**src/rtl/demux_pkg.sv**
```systemverilog
// demux_pkg: definitions shared by the registered demux and its mux successor.
//   MODO_SEL_EXT  : destination comes from the external selector input.
//   MODO_SEL_DATO : destination comes from the top SEL_W bits of the data word.
//   sel_width()   : width of a channel index for a given channel count.
package demux_pkg;

  localparam int MODO_SEL_EXT  = 0;
  localparam int MODO_SEL_DATO = 1;

  function automatic int sel_width(input int num_ch);
    return $clog2(num_ch);
  endfunction

endpackage

```
**src/rtl/demux_reg_n_if.sv**
```systemverilog
// demux_reg_n_if: input word handshake plus per-channel output bus.
//   entrada_valid/entrada_ready : valid/ready pair. A word transfers on a
//     rising edge where both are 1. ready may depend combinationally on
//     valid-side signals (selector, data MSBs), never the other way round;
//     the producer holds valid and data stable until the transfer happens.
//   entrada_dmux, selector_dmux : word and destination channel.
//   pausa        : per-channel downstream stall.
//   salida_dmux  : flattened channel data, channel i at [i*DATA_WIDTH +: DATA_WIDTH].
//   salida_valid : channel i holds a word; consumed on any edge with enb=1, pausa[i]=0.
//   error_sel    : one-cycle pulse after a word was dropped for a bad destination.
interface demux_reg_n_if #(
  parameter int DATA_WIDTH = 8,
  parameter int NUM_CH     = 4
);
  import demux_pkg::*;

  localparam int SEL_W = sel_width(NUM_CH);

  logic                         entrada_valid;
  logic [DATA_WIDTH-1:0]        entrada_dmux;
  logic [SEL_W-1:0]             selector_dmux;
  logic                         entrada_ready;
  logic [NUM_CH-1:0]            pausa;
  logic [NUM_CH*DATA_WIDTH-1:0] salida_dmux;
  logic [NUM_CH-1:0]            salida_valid;
  logic                         error_sel;

  // Demux side.
  modport slave (
    input  entrada_valid, entrada_dmux, selector_dmux, pausa,
    output entrada_ready, salida_dmux, salida_valid, error_sel
  );

  // Producer/consumer side.
  modport master (
    output entrada_valid, entrada_dmux, selector_dmux, pausa,
    input  entrada_ready, salida_dmux, salida_valid, error_sel
  );

endinterface

```
**src/rtl/demux_canal.sv**
```systemverilog
// demux_canal: one-entry holding register for a single demux output channel.
//   we    : write a new word (takes priority over drain, so a same-cycle
//           write and drain replaces the word and keeps valid set).
//   din   : word to write.
//   drain : downstream consumed the held word this cycle.
//   valid : register holds a word.
//   dout  : held word; keeps its last value after draining.
module demux_canal #(
  parameter int DATA_WIDTH = 8
) (
  input  logic                  clk,
  input  logic                  reset_L,
  input  logic                  we,
  input  logic [DATA_WIDTH-1:0] din,
  input  logic                  drain,
  output logic                  valid,
  output logic [DATA_WIDTH-1:0] dout
);

  logic                  valid_q, valid_d;
  logic [DATA_WIDTH-1:0] data_q, data_d;

  always_comb begin
    valid_d = valid_q;
    data_d  = data_q;
    if (we) begin
      valid_d = 1'b1;
      data_d  = din;
    end else if (drain) begin
      valid_d = 1'b0;
    end
  end

  always_ff @(posedge clk) begin
    if (!reset_L) begin
      valid_q <= 1'b0;
      data_q  <= '0;
    end else begin
      valid_q <= valid_d;
      data_q  <= data_d;
    end
  end

  assign valid = valid_q;
  assign dout  = data_q;

endmodule

```
**src/rtl/demux_reg_n.sv**
```systemverilog
// demux_reg_n: registered 1-to-NUM_CH demultiplexer with per-channel
// backpressure. Each channel is a one-entry register (demux_canal).
//   clk     : rising-edge clock.
//   reset_L : synchronous active-low reset.
//   enb     : global enable; while low nothing is accepted or drained.
//   bus     : demux_reg_n_if.slave (handshake, channel outputs, error pulse).
// MODO_SEL selects where the destination comes from (see demux_pkg).
module demux_reg_n
  import demux_pkg::*;
#(
  parameter int DATA_WIDTH = 8,
  parameter int NUM_CH     = 4,
  parameter int MODO_SEL   = MODO_SEL_EXT
) (
  input  logic          clk,
  input  logic          reset_L,
  input  logic          enb,
  demux_reg_n_if.slave  bus
);

  localparam int SEL_W = sel_width(NUM_CH);
  localparam logic [SEL_W:0] NUM_CH_W = (SEL_W+1)'(NUM_CH);

  logic [SEL_W-1:0]      sel;
  logic                  sel_in_range;
  logic [NUM_CH-1:0]     sel_hit;
  logic [NUM_CH-1:0]     valid_vec;
  logic [NUM_CH-1:0]     we_vec;
  logic [NUM_CH-1:0]     drain_vec;
  logic [DATA_WIDTH-1:0] dout_arr [NUM_CH];
  logic                  stall;
  logic                  ready;
  logic                  accept;
  logic                  error_sel_q, error_sel_d;

  // The whole word is forwarded, including any bits used as the destination.
  always_comb begin
    sel = (MODO_SEL == MODO_SEL_DATO) ? bus.entrada_dmux[DATA_WIDTH-1 -: SEL_W]
                                      : bus.selector_dmux;
  end

  // Out-of-range indices only exist when NUM_CH is not a power of two.
  assign sel_in_range = ({1'b0, sel} < NUM_CH_W);

  for (genvar i = 0; i < NUM_CH; i++) begin : g_hit
    assign sel_hit[i] = sel_in_range & (sel == SEL_W'(i));
  end

  // The target is blocked only if it is full and cannot drain this cycle;
  // a full channel that drains can take the new word in the same cycle.
  // Reducing over the one-hot hit vector avoids indexing with an
  // out-of-range sel; a dropped word never stalls.
  assign stall  = |(sel_hit & valid_vec & bus.pausa);
  assign ready  = reset_L & enb & ~stall;
  assign accept = bus.entrada_valid & ready;

  assign we_vec    = accept ? sel_hit : '0;
  assign drain_vec = {NUM_CH{enb}} & valid_vec & ~bus.pausa;

  for (genvar i = 0; i < NUM_CH; i++) begin : g_canal
    demux_canal #(
      .DATA_WIDTH (DATA_WIDTH)
    ) u_canal (
      .clk     (clk),
      .reset_L (reset_L),
      .we      (we_vec[i]),
      .din     (bus.entrada_dmux),
      .drain   (drain_vec[i]),
      .valid   (valid_vec[i]),
      .dout    (dout_arr[i])
    );
  end

  // Pulse for one cycle after a dropped word; accept is already 0 when
  // enb is low, so the pulse returns to 0 while disabled.
  assign error_sel_d = accept & ~sel_in_range;

  always_ff @(posedge clk) begin
    if (!reset_L) begin
      error_sel_q <= 1'b0;
    end else begin
      error_sel_q <= error_sel_d;
    end
  end

  always_comb begin
    bus.salida_dmux = '0;
    for (int i = 0; i < NUM_CH; i++) begin
      bus.salida_dmux[i*DATA_WIDTH +: DATA_WIDTH] = dout_arr[i];
    end
  end

  assign bus.entrada_ready = ready;
  assign bus.salida_valid  = valid_vec;
  assign bus.error_sel     = error_sel_q;

endmodule

```
**src/flat_wrapper.sv**
```systemverilog
// flat-port wrapper written by rule: the top's interface ports become plain ports
module demux_reg_n_flat import demux_pkg::*;
#(
  parameter int DATA_WIDTH = 8,
  parameter int NUM_CH     = 4,
  parameter int MODO_SEL   = MODO_SEL_EXT
)
  (clk, reset_L, enb, bus_entrada_valid, bus_entrada_dmux, bus_selector_dmux, bus_pausa, bus_entrada_ready, bus_salida_dmux, bus_salida_valid, bus_error_sel);
  demux_reg_n_if #(.DATA_WIDTH(DATA_WIDTH), .NUM_CH(NUM_CH)) bus_i ();
  input  logic clk;
  input  logic reset_L;
  input  logic enb;
  input wire logic [$bits(bus_i.entrada_valid)-1:0] bus_entrada_valid;
  input wire logic [$bits(bus_i.entrada_dmux)-1:0] bus_entrada_dmux;
  input wire logic [$bits(bus_i.selector_dmux)-1:0] bus_selector_dmux;
  input wire logic [$bits(bus_i.pausa)-1:0] bus_pausa;
  output wire logic [$bits(bus_i.entrada_ready)-1:0] bus_entrada_ready;
  output wire logic [$bits(bus_i.salida_dmux)-1:0] bus_salida_dmux;
  output wire logic [$bits(bus_i.salida_valid)-1:0] bus_salida_valid;
  output wire logic [$bits(bus_i.error_sel)-1:0] bus_error_sel;
  assign bus_i.entrada_valid = bus_entrada_valid;
  assign bus_i.entrada_dmux = bus_entrada_dmux;
  assign bus_i.selector_dmux = bus_selector_dmux;
  assign bus_i.pausa = bus_pausa;
  assign bus_entrada_ready = bus_i.entrada_ready;
  assign bus_salida_dmux = bus_i.salida_dmux;
  assign bus_salida_valid = bus_i.salida_valid;
  assign bus_error_sel = bus_i.error_sel;
  demux_reg_n #(.DATA_WIDTH(DATA_WIDTH), .NUM_CH(NUM_CH), .MODO_SEL(MODO_SEL)) u_core (.clk(clk), .reset_L(reset_L), .enb(enb), .bus(bus_i));
endmodule
```
**config.mk**
```make
export PLATFORM = ihp-sg13g2
export DESIGN_NAME = demux_reg_n_flat
export DESIGN_NICKNAME = d
export VERILOG_FILES = /design/src/rtl/demux_pkg.sv /design/src/rtl/demux_reg_n_if.sv /design/src/rtl/demux_canal.sv /design/src/rtl/demux_reg_n.sv /design/src/flat_wrapper.sv
export SDC_FILE = /design/constraint.sdc
export NUM_CORES = 1
export LEC_CHECK = 0
export BUFFER_PORTS_ARGS = -buffer_cell sg13g2_buf_2
export CAP_MARGIN = 10
export CELL_PAD_IN_SITES_DETAIL_PLACEMENT = 0
export CELL_PAD_IN_SITES_GLOBAL_PLACEMENT = 2
export CORE_ASPECT_RATIO = 0.9
export CORE_MARGIN = 20
export CORE_UTILIZATION = 35
export DETAILED_ROUTE_END_ITERATION = 7
export PLACE_DENSITY_LB_ADDON = 0.1
export SETUP_SLACK_MARGIN = 0.2
export SYNTH_ARGS = -nofsm -noshare
export SYNTH_HDL_FRONTEND = slang
export SYNTH_SLANG_ARGS = --single-unit
```
**constraint.sdc**
```tcl
create_clock -name clk -period 1.1 [get_ports clk]
set_input_delay 0.22 -clock clk [delete_from_list [all_inputs] [get_ports clk]]
set_output_delay 0.22 -clock clk [all_outputs]
set_load 0.01 [all_outputs]
```
# Word level (Yosys, flattened, before mapping)
# Cells that the tools add are included.
[totals]
output_inout_bits = 38
elab_cells = 35
in_bits = 18
register_bits = 36
[op_classes]
bitwise_logic = 9
n_eq_ne = 3
n_mux = 9
n_reduce_logical = 6
[op_table]
columns = ["op", "count"]
rows = [
  ["4-bit AND", 4],
  ["1-bit 2-to-1 mux", 8],
  ["2-bit nonzero test", 4],
  ["2-bit == test (second input constant)", 2],
  ["4-bit 2-to-1 mux", 1],
  ["4-bit inverter", 1],
  ["4-bit OR reduction", 1],
  ["1-bit AND", 3],
  ["2-bit by 1-bit == test with 1-bit output (second input constant)", 1],
  ["2-bit zero test", 1],
  ["1-bit inverter", 1],
]

# Depth between registers and ports, before layout
# Gate-level depths: netlist of the first run.
[depth]
depth_word = 9
depth_mapped = 6
ltp_nobuf = 4

# Hierarchy
# Synthesis of the first run repeated with hierarchy kept, for this count alone.
[unflattened]
hier_cells = 185
area_unflattened_um2 = 3102.6
[modules_own_cells]
columns = ["mod", "area_per_inst_um2", "seq_area_each_um2", "cells_per_inst", "n_inst"]
rows = [
  ["demux_canal", 709.4, 440.9, 39, 4],
  ["demux_reg_n", 264.9, 0.0, 29, 1],
]

# Least setup slack after synthesis of the first run
# OpenSTA, ideal clock, no wires.
[synth_path]
kind = "in2reg"
from = "in reset_L"
to = "reg u_core.g_canal[0].u_canal.data_q[7]"
t_arrival_ns = 0.796
path_slack_ns = 0.186
path_buffers = 2
setup_ns = 0.118
cell_stages = 6
required_ns = 0.982
path_cell_list = "buf_8 nand3_1 a21oi_2 nand3_1 buf_4 mux2_1"
[synth_via]
elab_chain_len = 4
[synth_rtl]
columns = ["element", "line_no", "text"]
rows = [
  ["from (decl)", "flat_wrapper.sv:11", "input logic reset_L;"],
  ["1-bit AND (2 in series)", "demux_reg_n.sv:54", "assign ready = reset_L & enb & ~stall;"],
  ["1-bit AND", "demux_reg_n.sv:55", "assign accept = bus.entrada_valid & ready;"],
  ["4-bit 2-to-1 mux", "demux_reg_n.sv:57", "assign we_vec = accept ? sel_hit : '0;"],
  ["to (signal assigned)", "demux_canal.sv:40", "data_q <= data_d;"],
  ["to (decl)", "demux_canal.sv:21", "logic [DATA_WIDTH-1:0] data_q, data_d;"],
]
# Parallel ways exist; a longest one is shown, timed or not.
# A chain may end at the register's enable or synchronous reset.

# Worst setup path after layout of the first run
[layout_path]
from = "reg u_core.g_canal[2].u_canal.valid_q"
to = "out bus_entrada_ready"
[layout_via]
elab_chain_len = 5
[layout_rtl]
columns = ["element", "line_no", "text"]
rows = [
  ["from (decl)", "demux_canal.sv:20", "logic valid_q, valid_d;"],
  ["from (signal assigned)", "demux_canal.sv:39", "valid_q <= valid_d;"],
  ["4-bit AND (2 in series)", "demux_reg_n.sv:53", "assign stall = |(sel_hit & valid_vec & bus.pausa);"],
  ["4-bit OR reduction", "demux_reg_n.sv:53", ""],
  ["1-bit inverter", "demux_reg_n.sv:54", ""],
  ["1-bit AND", "demux_reg_n.sv:54", ""],
  ["to (decl)", "flat_wrapper.sv:17", "output wire logic [$bits(bus_i.entrada_ready)-1:0] bus_entrada_ready;"],
]
# Every way passes these cells.

==> impl_metrics.json, run 1 <==
{
  "crit_fanout": 2,
  "clock_path_buffers": 2,
  "tritoncts": "built",
  "cpMaxStageDelayCell": "dfrbpq_2",
  "grt_pass1_wl_mm": 10.1,
  "core-area_sq_mm": 0.00864,
  "p_leak_nw": 301,
  "rsz0062_at_grt": "yes",
  "ant_nets": 0,
  "die_w_microns": 140,
  "synth_warnings": 1,
  "syn_inst": 153,
  "final_layout_size_suffix_gt1_share_pct": 30.2,
  "gr-total-overflow": 0,
  "die_area_sq_mm": 0.0181,
  "setup_viol": 0,
  "grt_max_degree": 9,
  "viasPerCell": 4.86,
  "n_tap_cell": 0,
  "yosysSeqAreaShare_pct": 56.3,
  "hold_violations": 0,
  "period_share_pct": 93.4,
  "finClkSkew_ns": 0.00277,
  "num_io_pins": 56,
  "status": "finished clean",
  "slew_headroom_pct": 92.2,
  "maxCapViolCount": 0,
  "path_cells": "and2_1 -> a22oi_1 -> and3_1 -> buf_2",
  "n_fill_cell": 525,
  "synth_area_sq_mm": 0.00313,
  "cp_num_buf_inv": 1,
  "hp-class": "in -> reg",
  "syn2layout_area_growth_pct": 31.3,
  "cts_htree_levels": 3,
  "startpoint_type": "flop",
  "gp_congestion": 0.505,
  "cp.required_ns": 0.88,
  "synth_cell_types": 19,
  "fmax_mhz": 973,
  "grt.total_usage_pct": 5.28,
  "critPathCaptureType": "output pin",
  "crit_family": "simple AND/OR/NAND/NOR gates",
  "drt-total-wl_mm": 6.61,
  "clkSinkCount": 36,
  "cts-hold-fix-buffers": 0,
  "antenna_found_initial": 0,
  "wl_per_cell_microns": 24.9,
  "first_iter_violations": 31,
  "clk_pin_slew_ns": 0.04,
  "dr.pass1.iters": 4,
  "drv_fanout": 0,
  "tightest_slew_ns": 0.195,
  "antennaDiodeCount": 0,
  "vias": 1289,
  "design_area_sq_mm": 0.00411,
  "finalSetupTns_ns": 0,
  "worstPathArrival_ns": 0.81,
  "port_buffers": 54,
  "die_y_microns": 130,
  "rows": 23,
  "powerDensity_mw_per_mm2": 621,
  "max_stage_delay_ns": 0.18,
  "cts_buffers": 9,
  "post-route-min-period_ns": 1.03,
  "cts_root_buf": "buf_4",
  "final_nets": 281,
  "hpwlAfterDp_mm": 5.28,
  "start_util_pct": 36.3,
  "finalMaxSlewViolations": 0,
  "crit_type": "reg -> out",
  "fin_util_pct": 47.6,
  "ys_seq_elements": 36,
  "drc": 0,
  "placed_cell_area_sq_mm": 0.00392,
  "total_power_w": 0.00255,
  "vdd_drop_max_mv": 4.53,
  "avgSynthCellArea_sq_um": 20.5,
  "grt_pass1_vias": 1422,
  "worstSkewPairLatency_ns": 0.22
}
## area by class of cell
cell class / instances / area (sq um) / area share (%)
inverters: 2 / 10.9 / 0.265
multi-input cells: 99 / 1210 / 29.3
clock inverters: 4 / 21.8 / 0.530
repair buffers: 78 / 704 / 17.1
clock buffers: 9 / 131 / 3.18
tie cells: 37 / 269 / 6.53
flip-flops and latches: 36 / 1770 / 43.0
## layer usage
| layer | routed length [microns] | part of all wire [%] | global-route usage [%] | vias to the layer above |
|---|---|---|---|---|
| Metal4 | 19 | 0.29 | 0 | 0 |
| Metal3 | 2830 | 43 | 7.69 | 7 |
| Metal1 | - | - | - | 721 |
| Metal5 | 0 | 0 | 0 | - |
| Metal2 | 3750 | 57 | 14.2 | 561 |
## report_power, final
group | switching [W] | internal, W | total [W]
Sequential | 0.00000515 | 0.00179 | 0.00179
Combinational | 0.0000756 | 0.0000612 | 0.000137
Clock | 0.000313 | 0.000310 | 0.000623
## worst min-delay path, delay by kind of cell
kind | cells | cell delay, ns
AOI/OAI and AO/OA | 2 | 0.14
buffers and inverters | 1 | 0.06
## state kept, by name, summed over array words and instances, names as in the netlist
register and count:
u_core.g_canal.u_canal.dout 32, u_core.g_canal.u_canal.valid 4
## final timing paths
path	start	slack, ns	cells after the start	to
worst min register to register	u_core.g_canal[0].u_canal.valid	0.33	2	u_core.g_canal[0].u_canal.valid
worst min-delay path	bus_pausa[1]	0.24	3	u_core.g_canal[1].u_canal.valid
worst max register to register	u_core.g_canal[2].u_canal.valid	0.08	6	u_core.g_canal[1].u_canal.dout[0]
worst max-delay path	u_core.g_canal[2].u_canal.valid	0.07	4	bus_entrada_ready
## Yosys cell counts
cell type	instances	area share [%]
and2_1	43	12
nand4_1	1	0.35
nor2_1	1	0.23
nand3_1	5	1.4
mux2_1	32	19
and3_1	1	0.41
buf_4	4	1.9
nand2_1	2	0.46
a21oi_2	1	0.46
a22oi_1	1	0.35
nor2b_1	2	0.58
a21oi_1	6	1.7
tiehi	1	0.23
dfrbpq_1	36	56
buf_8	1	0.75
o21ai_1	4	1.2
inv_1	2	0.35
buf_1	9	2.1
tielo	1	0.23
## kinds of logic after synthesis
family                 count (synthesis)  synth area share (%)
AO/OA/AOI/OAI                         12                  3.71
buffers and inverters                 16                  5.04
flip-flops                            36                  56.3
multiplexers                          32                  18.5
other                                  2                 0.464
AND/OR/NAND/NOR                       55                  15.9
## metrics by stage
step	hold slack, ns	worst slack [ns]	cells
detailed placement	0.316	-0.0153	248
global placement	0.309	0.0116	248
global route	0.232	0.0228	265
finish	0.237	0.0728	265
CTS	0.222	0.0566	264
floorplan	0.290	0.202	188
## cells in the final DEF, fill, tap and decap left out, types with 2 or more instances in the layout
cell type  instances
a21oi_1            5
a21oi_2            2
and2_1            42
buf_1             14
buf_2             60
buf_4             13
dfrbpq_1          33
dfrbpq_2           3
inv_1              6
mux2_1            32
nand2_1            2
nand3_1            5
o21ai_1            4
tiehi             36
## repair_timing
action / CTS / global route
gates cloned: 0 / 0
setup buffers: 3 / 1
setup endpoints to repair: 37 / 37
pin swaps: 2 / 2
gates resized for setup: 5 / 0
No activity file was read; power rests on OpenSTA's default activity.
==> run 2, diff against run 1 <==
--- a/config.mk
+++ b/config.mk
@@ -11,7 +11,7 @@
 export CELL_PAD_IN_SITES_GLOBAL_PLACEMENT = 2
 export CORE_ASPECT_RATIO = 0.9
 export CORE_MARGIN = 20
-export CORE_UTILIZATION = 35
+export CORE_UTILIZATION = 38
 export DETAILED_ROUTE_END_ITERATION = 7
 export PLACE_DENSITY_LB_ADDON = 0.1
 export SETUP_SLACK_MARGIN = 0.2
==> constraint.sdc (replaced) <==
create_clock -name clk -period 1.2 [get_ports clk]
set_input_delay 0.24 -clock clk [delete_from_list [all_inputs] [get_ports clk]]
set_output_delay 0.24 -clock clk [all_outputs]
set_load 0.01 [all_outputs]
==> run 2 against run 1 <==
Total power shrank 8.7%; clock skew grew 0.00097 ns; die area shrank 5.6%; first-iteration DRC count grew 13%; sequential power shrank 8%; count of clock-buffer cells in the layout is the same; setup slack gained 0.097 ns; via count grew 3.8%; non-clock buffer count shrank 3; critical path depth is the same; clock power shrank 9.3%; register-to-register slack gained 0.13 ns; largest power group unchanged; highest routed layer unchanged.
==> impl_metrics.json, run 2 (synthesis gave the netlist of run 1 again) <==
{
  "hold_violations": 0,
  "n_tap_cell": 0,
  "final_cells": 262,
  "post-route-min-period_ns": 1.03,
  "cts-hold-fix-buffers": 0,
  "finalSetupTns_ns": 0,
  "tritoncts": "built",
  "max_stage_delay_ns": 0.19,
  "port_buffers": 54,
  "drc": 0,
  "drt-total-wl_mm": 6.27,
  "fin_util_pct": 51.6,
  "vias": 1338,
  "wl_per_cell_microns": 23.9,
  "netSwitchingPower_w": 0.000353,
  "die_w_microns": 136,
  "gp_congestion": 0.507,
  "layout_common_cells": "buf_2, and2_1, tiehi",
  "final_nets": 278,
  "seqPwrFrac_pct": 70.6,
  "ant_nets": 0,
  "antenna_found_initial": 0,
  "core-area_sq_mm": 0.00794,
  "pwr-share-comb_pct": 5.2,
  "die_y_microns": 126,
  "antennaDiodeCount": 0,
  "worstPathArrival_ns": 0.79,
  "dp_cells": 242,
  "fmax_mhz": 970,
  "crit_fanout": 2,
  "drv_fanout": 0,
  "clock_path_buffers": 2,
  "syn2layout_area_growth_pct": 30.9,
  "crit_type": "reg -> out",
  "startpoint_type": "flop",
  "cp.required_ns": 0.96,
  "finalMaxSlewViolations": 0,
  "gr-total-overflow": 0,
  "first_iter_violations": 35,
  "cts_htree_levels": 3,
  "p_clk_share_pct": 24.2,
  "maxCapViolCount": 0,
  "finClkSkew_ns": 0.00375,
  "p_leak_nw": 261,
  "slew_headroom_pct": 92.1,
  "placed_cell_area_sq_mm": 0.00384,
  "clkSinkCount": 36,
  "swShare_pct": 15.2,
  "num_io_pins": 56,
  "cts_root_buf": "buf_4",
  "period_share_pct": 85.9,
  "rows": 22,
  "clk_pin_slew_ns": 0.04,
  "die_area_sq_mm": 0.0171,
  "fin_hold_ws_ns": 0.247,
  "design_area_sq_mm": 0.00410,
  "internal-power_w": 0.00198,
  "path_cells": "and2_1 -> a22oi_1 -> and3_1 -> buf_2",
  "grt.total_usage_pct": 5.37,
  "largest_reg_flops": 32,
  "final_layout_size_suffix_gt1_share_pct": 29.8,
  "cts_buffers": 9,
  "dr.pass1.iters": 4,
  "hp-class": "in -> reg",
  "grt_pass1_vias": 1524,
  "cpMaxStageDelayCell": "dfrbpq_2",
  "final_common_cell": "buf_2",
  "critPathCaptureType": "output pin",
  "grt_max_degree": 9,
  "rsz0062_at_grt": "yes",
  "vdd_drop_max_mv": 5.09,
  "setup_viol": 0,
  "grt_pass1_wl_mm": 9.73,
  "status": "finished clean",
  "powerDensity_mw_per_mm2": 569,
  "hpwlAfterDp_mm": 4.99,
  "tightest_slew_ns": 0.199,
  "viasPerCell": 5.11,
  "start_util_pct": 39.4,
  "worstSkewPairLatency_ns": 0.22
}
==> run 2: area by class of cell <==
class	instances	area, sq um
Tie cell	37	269
Clock buffer	9	131
Inverter	2	10.9
Timing Repair Buffer	75	695
Multi-Input combinational cell	99	1200
Clock inverter	4	21.8
Fill cell	474	3840
Sequential cell	36	1770
==> run 2: critical path: cells and delay by family, from the launching register on <==
family	cells	cell delay, ns
flops	1	0.19
buf+inv	1	0.08
compound gates	1	0.09
simple gates	2	0.21
==> run 2: path summary, 6_finish.rpt <==
path | start | to | cells after the start | slack [ns]
min reg2reg | u_core.g_canal[3].u_canal.valid | u_core.g_canal[3].u_canal.valid | 2 | 0.34
min | bus_pausa[2] | u_core.g_canal[2].u_canal.valid | 3 | 0.25
max | u_core.g_canal[1].u_canal.valid | bus_entrada_ready | 4 | 0.17
max reg2reg | u_core.g_canal[1].u_canal.valid | u_core.g_canal[2].u_canal.dout[2] | 6 | 0.21
==> run 2: repair_timing <==
item	CTS	global route
resized for setup	8	8
cloned	0	0
setup endpoints to repair	18	33
setup buffers	6	1
pin swaps	3	4
==> run 2: per-layer routing <==
| metal | GRT usage, % | share of wire [%] | up-vias | wire (microns) |
|---|---|---|---|---|
| Metal1 | - | - | 717 | - |
| Metal2 | 13.0 | 52 | 608 | 3230 |
| Metal3 | 8.89 | 48 | 13 | 2980 |
| Metal4 | 0 | 0.94 | 0 | 59 |
| Metal5 | 0 | 0 | - | 0 |
==> run 2: power groups by stage <==
| stage | clock network (W) | logic (W) | registers, W |
|---|---|---|---|
| final | 0.000565 | 0.000121 | 0.00165 |
| after global routing | 0.000635 | 0.000136 | 0.00164 |
| after CTS | 0.000587 | 0.000120 | 0.00164 |
| after detailed placement | 0 | 0.000116 | 0.00166 |
| after global placement | 0 | 0.000114 | 0.00166 |
| after floorplan | 0 | 0.0000675 | 0.00167 |
==> run 2: per-stage QoR <==
| step | setup slack [ns] | power [W] |
|---|---|---|
| after floorplan | 0.266 | 0.00173 |
| after global placement | 0.0547 | 0.00178 |
| after detailed placement | 0.0280 | 0.00178 |
| after CTS | 0.165 | 0.00235 |
| after global routing | 0.115 | 0.00242 |
| final | 0.169 | 0.00233 |
==> run 3, diff against run 2 <==
--- a/config.mk
+++ b/config.mk
@@ -13,6 +13,7 @@
 export CORE_MARGIN = 20
 export CORE_UTILIZATION = 38
 export DETAILED_ROUTE_END_ITERATION = 7
+export MAX_ROUTING_LAYER = Metal4
 export PLACE_DENSITY_LB_ADDON = 0.1
 export SETUP_SLACK_MARGIN = 0.2
 export SYNTH_ARGS = -nofsm -noshare
==> run 3 against run 2 <==
Via count decreased by 0.37%; utilization unchanged; critical path depth unchanged; sequential power about the same; hold slack about the same; wire length increased by 0.18%; critical endpoint unchanged; largest cell class unchanged; highest routed layer unchanged.
==> impl_metrics.json, run 3 (synthesis gave the netlist of run 1 again) <==
{
  "max_stage_delay_ns": 0.19,
  "layout_common_cells": "buf_2, and2_1, tiehi",
  "cts_root_buf": "buf_4",
  "path_cells": "and2_1 -> a22oi_1 -> and3_1 -> buf_2",
  "metal3_length_mm": 2.97,
  "port_buffers": 54,
  "swShare_pct": 15.2,
  "antenna_found_initial": 0,
  "slew_headroom_pct": 92.1,
  "fin_util_pct": 51.6,
  "grt_pass1_wl_mm": 9.76,
  "period_share_pct": 86.3,
  "seqPwrFrac_pct": 70.6,
  "viasPerCell": 5.09,
  "clkSinkCount": 36,
  "drc": 0,
  "netSwitchingPower_w": 0.000353,
  "powerDensity_mw_per_mm2": 569,
  "syn2layout_area_growth_pct": 30.9,
  "vias": 1333,
  "finalMaxSlewViolations": 0,
  "metal2_length_mm": 3.26,
  "p_leak_nw": 261,
  "gp_congestion": 0.627,
  "post-route-min-period_ns": 1.04,
  "num_io_pins": 56,
  "drv_fanout": 0,
  "finClkSkew_ns": 0.00402,
  "final_layout_size_suffix_gt1_share_pct": 29.8,
  "cts-hold-fix-buffers": 0,
  "wl_per_cell_microns": 24.0,
  "dr.pass1.iters": 4,
  "hold_violations": 0,
  "gr-total-overflow": 0,
  "tritoncts": "built",
  "maxCapViolCount": 0,
  "worstSkewPairLatency_ns": 0.22,
  "cts_buffers": 9,
  "crit_fanout": 2,
  "grt.total_usage_pct": 7.45,
  "critPathCaptureType": "output pin",
  "rows": 22,
  "status": "finished clean",
  "tightest_slew_ns": 0.197,
  "final_common_cell": "buf_2",
  "dpl_worst_slack_ns": 0.0280,
  "first_iter_violations": 46,
  "vdd_drop_max_mv": 5.09,
  "die_area_sq_mm": 0.0171,
  "drt-total-wl_mm": 6.28,
  "core-area_sq_mm": 0.00794,
  "pwr-share-comb_pct": 5.2,
  "start_util_pct": 39.4,
  "cpMaxStageDelayCell": "dfrbpq_2",
  "hp-class": "in -> reg",
  "startpoint_type": "flop",
  "finalSetupTns_ns": 0,
  "n_fill_cell": 474,
  "ant_nets": 0,
  "largest_reg_flops": 32,
  "fmax_mhz": 966,
  "cp.required_ns": 0.96,
  "final_nets": 278,
  "p_clk_share_pct": 24.2,
  "clk_pin_slew_ns": 0.04,
  "wl_metal4_microns": 56,
  "n_tap_cell": 0,
  "crit_type": "reg -> out",
  "rsz0062_at_grt": "yes",
  "grt_max_degree": 9,
  "grt_pass1_vias": 1536,
  "clock_path_buffers": 2,
  "fin_hold_ws_ns": 0.247,
  "internal-power_w": 0.00198,
  "hpwlAfterDp_mm": 4.99,
  "setup_viol": 0,
  "die_w_microns": 136,
  "antennaDiodeCount": 0,
  "cts_htree_levels": 3,
  "setup_ws_ns": 0.164,
  "worstPathArrival_ns": 0.80,
  "die_y_microns": 126
}
-- run 3: cell counts in the layout (fill, tap and decap cells not counted) --
Identical to the previous run, type by type.
-- run 3: area by class of cell --
class / instances / area (sq um) / area share, %
tie cells: 37 / 269 / 6.55
clock inverters: 4 / 21.8 / 0.531
repair buffers: 75 / 695 / 17.0
clock buffers: 9 / 131 / 3.19
inverters: 2 / 10.9 / 0.266
multi-input cells: 99 / 1200 / 29.3
flip-flops and latches: 36 / 1770 / 43.2
-- run 3: metal layers --
metal | part of all wire [%] | vias up | global-route usage [%]
Metal3 | 47 | 15 | 8.89
Metal5 | 0 | - | -
Metal1 | - | 716 | -
Metal4 | 0.89 | 0 | 0
Metal2 | 52 | 602 | 13.0
-- run 3: path summary, 6_finish.rpt --
check / endpoint / start / slack (ns) / cells past startpoint
worst max register to register: u_core.g_canal[2].u_canal.dout[2] / u_core.g_canal[1].u_canal.valid / 0.21 / 6
worst min register to register: u_core.g_canal[3].u_canal.valid / u_core.g_canal[3].u_canal.valid / 0.34 / 2
worst max-delay path: bus_entrada_ready / u_core.g_canal[1].u_canal.valid / 0.16 / 4
worst min-delay path: u_core.g_canal[2].u_canal.valid / bus_pausa[2] / 0.25 / 3
-- run 3: power by group through the flow --
stage	Clock, W	Combinational (W)	Sequential, W
6_report	0.000565	0.000121	0.00165
5_1_grt	0.000635	0.000136	0.00164
4_1_cts	0.000587	0.000120	0.00164
3_5_place_dp	0	0.000116	0.00166
3_3_place_gp	0	0.000114	0.00166
2_1_floorplan	0	0.0000675	0.00167
-- run 3: worst max-delay path, delay by kind of cell, from the launching register on --
family	cells	cell delay, ns
compound gates	1	0.09
simple gates	2	0.21
buf+inv	1	0.08
flops	1	0.19
-- run 3: per-stage QoR --
stage | area [sq um] | total power [W] | instances
final | 4100 | 0.00233 | 262
after global routing | 4100 | 0.00242 | 262
after CTS | 4060 | 0.00235 | 261
after detailed placement | 3840 | 0.00178 | 242
after global placement | 3840 | 0.00178 | 242
after floorplan | 3390 | 0.00173 | 188
-- run 3: repair_timing --
action | 4_1_cts | 5_1_grt
pin swaps | 3 | 4
endpoints found under the setup margin | 18 | 33
setup buffers | 6 | 1
gates resized for setup | 8 | 8
